File: src/rtl/addkey_bank_if.sv
// Bundle of the key-store write port, operation request and result signals of addkey_bank.
// The master drives keys and requests; the slave (the bank) returns finish/addkey/err.
interface addkey_bank_if #(
  parameter int WIDTH = 128,
  parameter int IDXW  = 4
);
  logic             key_wr;
  logic [IDXW-1:0]  key_wr_idx;
  logic [WIDTH-1:0] key_in;
  logic             start;
  logic [WIDTH-1:0] in;
  logic [IDXW-1:0]  key_idx;
  logic             chain;
  logic             chain_clr;
  logic             finish;
  logic [WIDTH-1:0] addkey;
  logic             err;

  modport master (
    output key_wr, key_wr_idx, key_in, start, in, key_idx, chain, chain_clr,
    input  finish, addkey, err
  );

  modport slave (
    input  key_wr, key_wr_idx, key_in, start, in, key_idx, chain, chain_clr,
    output finish, addkey, err
  );
endinterface

File: src/rtl/addkey_bank.sv
// Round-key bank with AddRoundKey (XOR) datapath and optional chaining of the previous result.
// Operands are captured on request; the result is registered one edge later and held until start drops.
module addkey_bank #(
  parameter int WIDTH = 128,
  parameter int NKEYS = 11,
  parameter int IDXW  = 4
) (
  input  logic         clk,
  input  logic         rst,
  addkey_bank_if.slave bus
);

  typedef enum logic [1:0] {IDLE, CALC, DONE} state_e;

  state_e           state_q, state_d;
  logic [WIDTH-1:0] key_store_q [NKEYS];
  logic [WIDTH-1:0] key_store_d [NKEYS];
  logic [WIDTH-1:0] in_q, in_d;
  logic [WIDTH-1:0] key_q, key_d;
  logic             chain_mode_q, chain_mode_d;
  logic             idx_err_q, idx_err_d;
  logic [WIDTH-1:0] chain_reg_q, chain_reg_d;
  logic [WIDTH-1:0] addkey_q, addkey_d;
  logic             finish_q, finish_d;
  logic             err_q, err_d;
  logic [WIDTH-1:0] sel_key;
  logic             sel_hit;
  logic [WIDTH-1:0] result;

  // Out-of-range indices find no entry, so the key term falls back to zero.
  always_comb begin
    sel_key = '0;
    sel_hit = 1'b0;
    for (int i = 0; i < NKEYS; i++) begin
      if (bus.key_idx == IDXW'(i)) begin
        sel_key = key_store_q[i];
        sel_hit = 1'b1;
      end
    end
  end

  always_comb begin
    key_store_d = key_store_q;
    for (int i = 0; i < NKEYS; i++) begin
      if (bus.key_wr && (bus.key_wr_idx == IDXW'(i))) begin
        key_store_d[i] = bus.key_in;
      end
    end
  end

  assign result = in_q ^ key_q ^ (chain_mode_q ? chain_reg_q : '0);

  always_comb begin
    state_d      = state_q;
    in_d         = in_q;
    key_d        = key_q;
    chain_mode_d = chain_mode_q;
    idx_err_d    = idx_err_q;
    chain_reg_d  = chain_reg_q;
    addkey_d     = addkey_q;
    finish_d     = finish_q;
    err_d        = err_q;
    unique case (state_q)
      IDLE: begin
        finish_d = 1'b0;
        if (bus.start) begin
          in_d         = bus.in;
          key_d        = sel_key;
          chain_mode_d = bus.chain;
          idx_err_d    = ~sel_hit;
          state_d      = CALC;
        end
      end
      CALC: begin
        if (bus.start) begin
          addkey_d    = result;
          err_d       = idx_err_q;
          chain_reg_d = result;
          finish_d    = 1'b1;
          state_d     = DONE;
        end else begin
          state_d = IDLE;
        end
      end
      DONE: begin
        if (!bus.start) begin
          finish_d = 1'b0;
          state_d  = IDLE;
        end
      end
      default: state_d = IDLE;
    endcase
    // A clear on the same edge as a result load takes priority.
    if (bus.chain_clr) begin
      chain_reg_d = '0;
    end
  end

  always_ff @(posedge clk) begin
    if (!rst) begin
      state_q      <= IDLE;
      in_q         <= '0;
      key_q        <= '0;
      chain_mode_q <= 1'b0;
      idx_err_q    <= 1'b0;
      chain_reg_q  <= '0;
      addkey_q     <= '0;
      finish_q     <= 1'b0;
      err_q        <= 1'b0;
      for (int i = 0; i < NKEYS; i++) begin
        key_store_q[i] <= '0;
      end
    end else begin
      state_q      <= state_d;
      in_q         <= in_d;
      key_q        <= key_d;
      chain_mode_q <= chain_mode_d;
      idx_err_q    <= idx_err_d;
      chain_reg_q  <= chain_reg_d;
      addkey_q     <= addkey_d;
      finish_q     <= finish_d;
      err_q        <= err_d;
      key_store_q  <= key_store_d;
    end
  end

  assign bus.finish = finish_q;
  assign bus.addkey = addkey_q;
  assign bus.err    = err_q;

endmodule

File: src/flat_wrapper.sv
// flat-port wrapper written by rule: the top's interface ports become plain ports
module addkey_bank_flat 
#(
  parameter int WIDTH = 128,
  parameter int NKEYS = 11,
  parameter int IDXW  = 4
)
  (clk, rst, bus_key_wr, bus_key_wr_idx, bus_key_in, bus_start, bus_in, bus_key_idx, bus_chain, bus_chain_clr, bus_finish, bus_addkey, bus_err);
  addkey_bank_if #(.WIDTH(WIDTH), .IDXW(IDXW)) bus_i ();
  input  logic clk;
  input  logic rst;
  input wire logic [$bits(bus_i.key_wr)-1:0] bus_key_wr;
  input wire logic [$bits(bus_i.key_wr_idx)-1:0] bus_key_wr_idx;
  input wire logic [$bits(bus_i.key_in)-1:0] bus_key_in;
  input wire logic [$bits(bus_i.start)-1:0] bus_start;
  input wire logic [$bits(bus_i.in)-1:0] bus_in;
  input wire logic [$bits(bus_i.key_idx)-1:0] bus_key_idx;
  input wire logic [$bits(bus_i.chain)-1:0] bus_chain;
  input wire logic [$bits(bus_i.chain_clr)-1:0] bus_chain_clr;
  output wire logic [$bits(bus_i.finish)-1:0] bus_finish;
  output wire logic [$bits(bus_i.addkey)-1:0] bus_addkey;
  output wire logic [$bits(bus_i.err)-1:0] bus_err;
  assign bus_i.key_wr = bus_key_wr;
  assign bus_i.key_wr_idx = bus_key_wr_idx;
  assign bus_i.key_in = bus_key_in;
  assign bus_i.start = bus_start;
  assign bus_i.in = bus_in;
  assign bus_i.key_idx = bus_key_idx;
  assign bus_i.chain = bus_chain;
  assign bus_i.chain_clr = bus_chain_clr;
  assign bus_finish = bus_i.finish;
  assign bus_addkey = bus_i.addkey;
  assign bus_err = bus_i.err;
  addkey_bank #(.WIDTH(WIDTH), .NKEYS(NKEYS), .IDXW(IDXW)) u_core (.clk(clk), .rst(rst), .bus(bus_i));
endmodule
File: config.mk
export PLATFORM = ihp-sg13g2
export DESIGN_NAME = addkey_bank_flat
export DESIGN_NICKNAME = d
export VERILOG_FILES = /design/src/rtl/addkey_bank_if.sv /design/src/rtl/addkey_bank.sv /design/src/flat_wrapper.sv
export SDC_FILE = /design/constraint.sdc
export NUM_CORES = 2
export LEC_CHECK = 0
export ABC_AREA = 1
export BUFFER_PORTS_ARGS = -buffer_cell sg13g2_buf_1
export CAP_MARGIN = 20
export CORE_ASPECT_RATIO = 1.5
export CORE_MARGIN = 30
export CORE_UTILIZATION = 35
export CTS_CLUSTER_SIZE = 6
export DETAILED_ROUTE_END_ITERATION = 8
export PLACE_DENSITY = 0.53
export REMOVE_ABC_BUFFERS = 1
export SYNTH_ARGS = -nofsm -noshare
export SYNTH_HDL_FRONTEND = slang
export SYNTH_SLANG_ARGS = --single-unit
File: constraint.sdc
create_clock -name clk -period 1.7 [get_ports clk]
set_input_delay 0.255 -clock clk [delete_from_list [all_inputs] [get_ports clk]]
set_output_delay 0.255 -clock clk [all_outputs]
set_load 0.005 [all_outputs]
After elaboration in Yosys (flattened, before gate mapping)
Cells that the tools add are included.
{"block": "totals", "romBits": 0, "mem_count": 0, "wordCells": 99, "register_bits": 1926, "output_inout_bits": 130, "ramBits": 0, "latchBits": 0, "in_bits": 270}
{"block": "classes", "multipliers": 0, "n_shift": 0, "div_mod_pow": 0, "eq_ne": 25, "n_reduce_logical": 20, "bitwise_logic": 4, "muxes": 30, "addsub": 0, "n_lt_le_gt_ge": 0}
{"op": "128-bit two-way mux", "count": 12}
{"op": "128-bit XOR", "count": 2}
{"op": "4-bit by 3-bit equality test with 1-bit output (second input constant)", "count": 8}
{"op": "4-bit equality test (second input constant)", "count": 6}
{"op": "4-bit by 2-bit equality test with 1-bit output (second input constant)", "count": 4}
{"op": "1-bit two-way mux", "count": 13}
{"op": "1-bit logical AND", "count": 11}
{"op": "4-bit by 1-bit equality test with 1-bit output (second input constant)", "count": 2}
{"op": "4-bit logical NOT", "count": 2}
{"op": "2-bit two-way mux", "count": 3}
{"op": "2-bit != test (second input constant)", "count": 3}
{"op": "2-bit one-hot mux with 3 select lines", "count": 1}
{"op": "2-bit AND reduction", "count": 3}
{"op": "1-bit one-hot mux with 3 select lines", "count": 1}
{"op": "3-bit AND reduction", "count": 1}
{"op": "3-bit nonzero test", "count": 1}
{"op": "2-bit by 1-bit equality test with 1-bit output (second input constant)", "count": 1}
{"op": "2-bit equality test (second input constant)", "count": 1}
{"op": "2-bit logical NOT", "count": 1}
{"op": "1-bit inverter", "count": 2}
{"op": "2-bit OR reduction", "count": 1}

Logic depth before layout (Yosys ltp)
{"block": "depth", "depth_word": 13, "mapped_depth": 13, "mapped_depth_nobuf": 9}

Least setup slack after synthesis
OpenSTA, ideal clock, no wires.
{"block": "synth_timing", "path_kind": "input -> register", "startpoint": "input port bus_key_idx[1]", "endpoint": "register u_core.key_q[16]", "slack_ns": 0.582, "arrival_time_ns": 0.998, "cell_stages": 12, "t_required_ns": 1.580, "setup_time_ns": 0.120, "path_buffers": 6, "path_cell_list": "buf_8 > inv_2 > nor2_2 > buf_8 > buf_16 > buf_16 > buf_16 > buf_8 > nand3_1 > nand4_1 > nor2_1 > nor2_1"}
{"block": "synth_via", "elab_chain_len": 12, "elab_cells_between_ends": 22, "classes_between": "10 x eq/ne; 11 x mux; 1 x reduce/logical"}
{"element": "start: declaration", "line": "flat_wrapper.sv:17", "source": "input wire logic [$bits(bus_i.key_idx)-1:0] bus_key_idx;"}
{"element": "4-bit logical NOT", "line": "addkey_bank.sv:35", "source": "if (bus.key_idx == IDXW'(i)) begin"}
{"element": "128-bit two-way mux (10 in a row)", "line": "addkey_bank.sv:35"}
{"element": "128-bit two-way mux (*)", "line": "addkey_bank.sv:35"}
{"element": "end signal: assignment", "line": "addkey_bank.sv:116", "source": "key_q <= key_d;"}
{"element": "end: declaration", "line": "addkey_bank.sv:19", "source": "logic [WIDTH-1:0] key_q, key_d;"}
Mark *: on every way between the ends. The rest lies on a longest branch, timed or not.
A chain may end at the register's enable or synchronous reset.

Worst setup path in the final report
{"block": "layout_timing", "startpoint": "input port bus_key_idx[3]", "endpoint": "register u_core.key_q[55]"}
Same word-level chain as after synthesis.

==> impl_metrics.csv <==
group,metric,value,unit
outcome,outcome,"complete, no violations",
route,drc,0,
route,vias,86000,
floorplanning,rows,234,
grt,antenna_found_initial,10,
critical_path,required,2.02,ns
critical_path,worst-endpoint-arrival,1.92,ns
final_layout,fin_cells,15500,
grt,grt-ovfl-total,0,
critical_path,worst-setup-path-type,"in -> reg",
cts,clock_path_buffers,4,
cts,clock-sinks,1926,
job,max-cap-violations,0,
logic_synthesis,ys_seq_elements,1926,
pwr,internal_power,99.8,mW
critical_path,cp_max_fo,8,
sta,rsz0062_at_grt,"false",
floorplanning,die_w,650,um
pwr,p_total,121,mW
final_layout,fillCellCount,32100,
pwr,combPwrFrac,5.7,%
floorplanning,die_area,614000,um2
min_path,hold_class,"in -> reg",
floorplanning,initial_core_util,35.1,%
sta,drv_slew,0,
cts,h-tree-depth,6,
route,dr.pass1.iters,5,
pwr,power.share.sequential,52.7,%
cts,cts_root_buffer,"buf_16",
sta,setup_viol_count_final,0,
sta,fmax,627,MHz
final_layout,area_delta_synth_final,23.2,%
sta,fin_skew,0.0160,ns
final_layout,nNetsFinal,15800,
logic_synthesis,syn_avg_cell_area,15.7,um2
pwr,p_clk_share,41.6,%
logic_synthesis,netlist_top_cells_area,"dfrbpq_1 (52%), a21oi_1 (9.4%), o21ai_1 (9.1%)",
logic_synthesis,seq_area_frac_synth,51.6,%
logic_synthesis,syn_area,183000,um2
pwr,p_per_area,536,nW/um2
final_layout,drive_gt1_share,8.33,%
placement,routabilityCongestion,0.500,
placement,portBuffers,399,
grt,grt_pass1_wl,657,mm
floorplanning,core,521000,um2
sta,drv_fanout,0,
floorplanning,io_pins,400,
placement,post-dp-hpwl,346,mm
logic_synthesis,synthCells,11700,
pwr,p_sw_share,17.3,%
critical_path,cp-start-kind,"primary input",
sta,worstMarginPinSlew,0.429,ns
logic_synthesis,yosys.area.top_type_share,51.6,%
cts,cts_buffers,394,
logic_synthesis,ys_types,26,
sta,hold_viol,0,
pwr,p_switching,20.8,mW
route,drt-wirelength-per-cell,28.7,um
critical_path,end_kind,"register",
route,postRouteAntennaNets,0,
pwr,power_leakage,19700,nW
floorplanning,n_tap_cell,0,
grt,grt_max_degree,9,
sta,fin_crit_sh,93.9,%
logic_synthesis,synth_area_leader_cell,"dfrbpq_1",
pwr,vdd_ir_drop_max,0.0350,V
cts,clk_latency,0.45,ns
sta,slew-limit-headroom,82.9,%
final_layout,num_antenna_cells,0,
logic_synthesis,yosysWarnings,1,
cts,tritoncts,"built",
route,routed_wirelength,445,mm
sta,finalCriticalPeriod,1.60,ns
grt,grt_pass1_vias,86900,
grt,grt_usage,9.08,%
final_layout,mostFrequentLayoutCells,"dfrbpq_1 (1926), tiehi (1926), a21oi_1 (1904), o21ai_1 (1826), inv_1 (1546)",
cts,post_cts_resize_count,0,
route,drt_iter0_drc,4079,
floorplanning,die_h,945,um
cts,clkTransAtPathRegs,0.02,ns
route,via_per_inst,5.55,
placement,placedCellCount,14800,
-- cell families (layout without fill, tap and decap cells) --
logic type | count (synthesis) | count (layout) | share of synthesized area [%]
buf+inv | 2668 | 4579 | 14.6
simple gates | 3190 | 3190 | 14.1
flops | 1926 | 1926 | 51.6
compound gates | 3755 | 3755 | 18.7
other cells | 1 | 1926 | 0.00397
xor+xnor | 128 | 128 | 1.02
-- critical path, cell delays in order --
cell and delay, ns:
dlygate4sd3_1 0.36, buf_1 0.16, inv_4 0.05, nor2_2 0.10, buf_8 0.14, buf_8 0.11
buf_1 0.23, buf_2 0.18, nand3_1 0.09, nand2_1 0.05, nor2_1 0.05, nand2_1 0.04
nor2_1 0.04, nor2_1 0.04
-- per-layer routing --
metal   GRT usage, %  up-vias  routed length [um]  part of all wire (%)
Metal3          14.3     1492              191000                    43
Metal2          22.6    38900              241000                    54
Metal5             0        -                 102                 0.023
Metal1             -    45600                   -                     -
Metal4         0.172       12               13400                   3.0
-- synthesized netlist by cell type --
cell type,instances
a21oi_2,25
nor2b_1,41
buf_4,307
nor2b_2,1
buf_8,397
nand2_1,1275
tiehi,1
buf_2,85
o21ai_1,1826
nor3_1,1
buf_1,293
inv_1,1546
nor3_2,2
nor2_2,11
nand2b_1,1
inv_2,5
nand3_1,1217
nor2_1,578
a21oi_1,1904
buf_16,32
nand2_2,5
dfrbpq_1,1926
inv_4,3
and3_1,1
xnor2_1,128
nand4_1,57
-- flip-flops by register name, indices dropped and copies added (netlist names) --
signal and flops:
u_core.bus.addkey 128, u_core.bus.err 1, u_core.bus.finish 1, u_core.chain_mode_q 1
u_core.chain_reg_q 128, u_core.idx_err_q 1, u_core.in_q 128, u_core.key_q 128
u_core.key_store_q 1408, u_core.state_q 2
-- final timing paths --
| kind | from | endpoint | slack (ns) | cells after the start |
|---|---|---|---|---|
| worst max-delay path | bus_key_idx[3] | u_core.key_q[55]$_SDFFE_PN0P_ | 0.10 | 14 |
| worst min-delay path | bus_key_in[44] | u_core.key_store_q[44]$_SDFFE_PN0P_ | 0.23 | 3 |
| worst max register to register | u_core.state_q[1]$_SDFFE_PN0P_ | u_core.in_q[95]$_SDFFE_PN0P_ | 0.20 | 11 |
| worst min register to register | u_core.key_store_q[337]$_SDFFE_PN0P_ | u_core.key_store_q[337]$_SDFFE_PN0P_ | 0.28 | 2 |
-- timing repair --
item,CTS,global route
endpoints found under the hold margin,602,0
endpoints found under the setup margin,0,0
hold buffers,261,0
setup buffers,0,0
-- power by group through the flow --
stage                     registers, mW  clock network, mW  logic (mW)
after CTS                          63.6               50.5        6.88
after floorplan                    63.9                  0        3.06
final                              63.6               50.2        6.83
after global routing               63.7               52.4        7.71
after detailed placement           64.0                  0        6.45
after global placement             64.0                  0        6.42
-- area by class of cell --
type | count | area [um2] | area share (%)
tie | 1926 | 14000 | 6.20
multi-input combinational | 7073 | 61800 | 27.4
inverter | 1554 | 8480 | 3.77
clock buffer | 401 | 18200 | 8.07
timing repair buffer | 2624 | 28500 | 12.7
sequential | 1926 | 94400 | 41.9
-- per-stage QoR --
step | setup TNS (ns) | setup slack [ns] | util [%] | area, um2 | hold slack [ns]
5_1_grt | 0 | 0.0108 | 43.2 | 225000 | 0.0106
3_3_place_gp | -2.21 | -0.197 | 38.9 | 203000 | 0.274
6_report | 0 | 0.104 | 43.2 | 225000 | 0.233
4_1_cts | 0 | 0.0974 | 43.2 | 225000 | 0.0154
2_1_floorplan | -5786.88 | -4.61 | - | 179000 | 0.265
3_5_place_dp | -13.05 | -0.230 | 38.9 | 203000 | 0.278
Power figures use the tool's default switching activity.
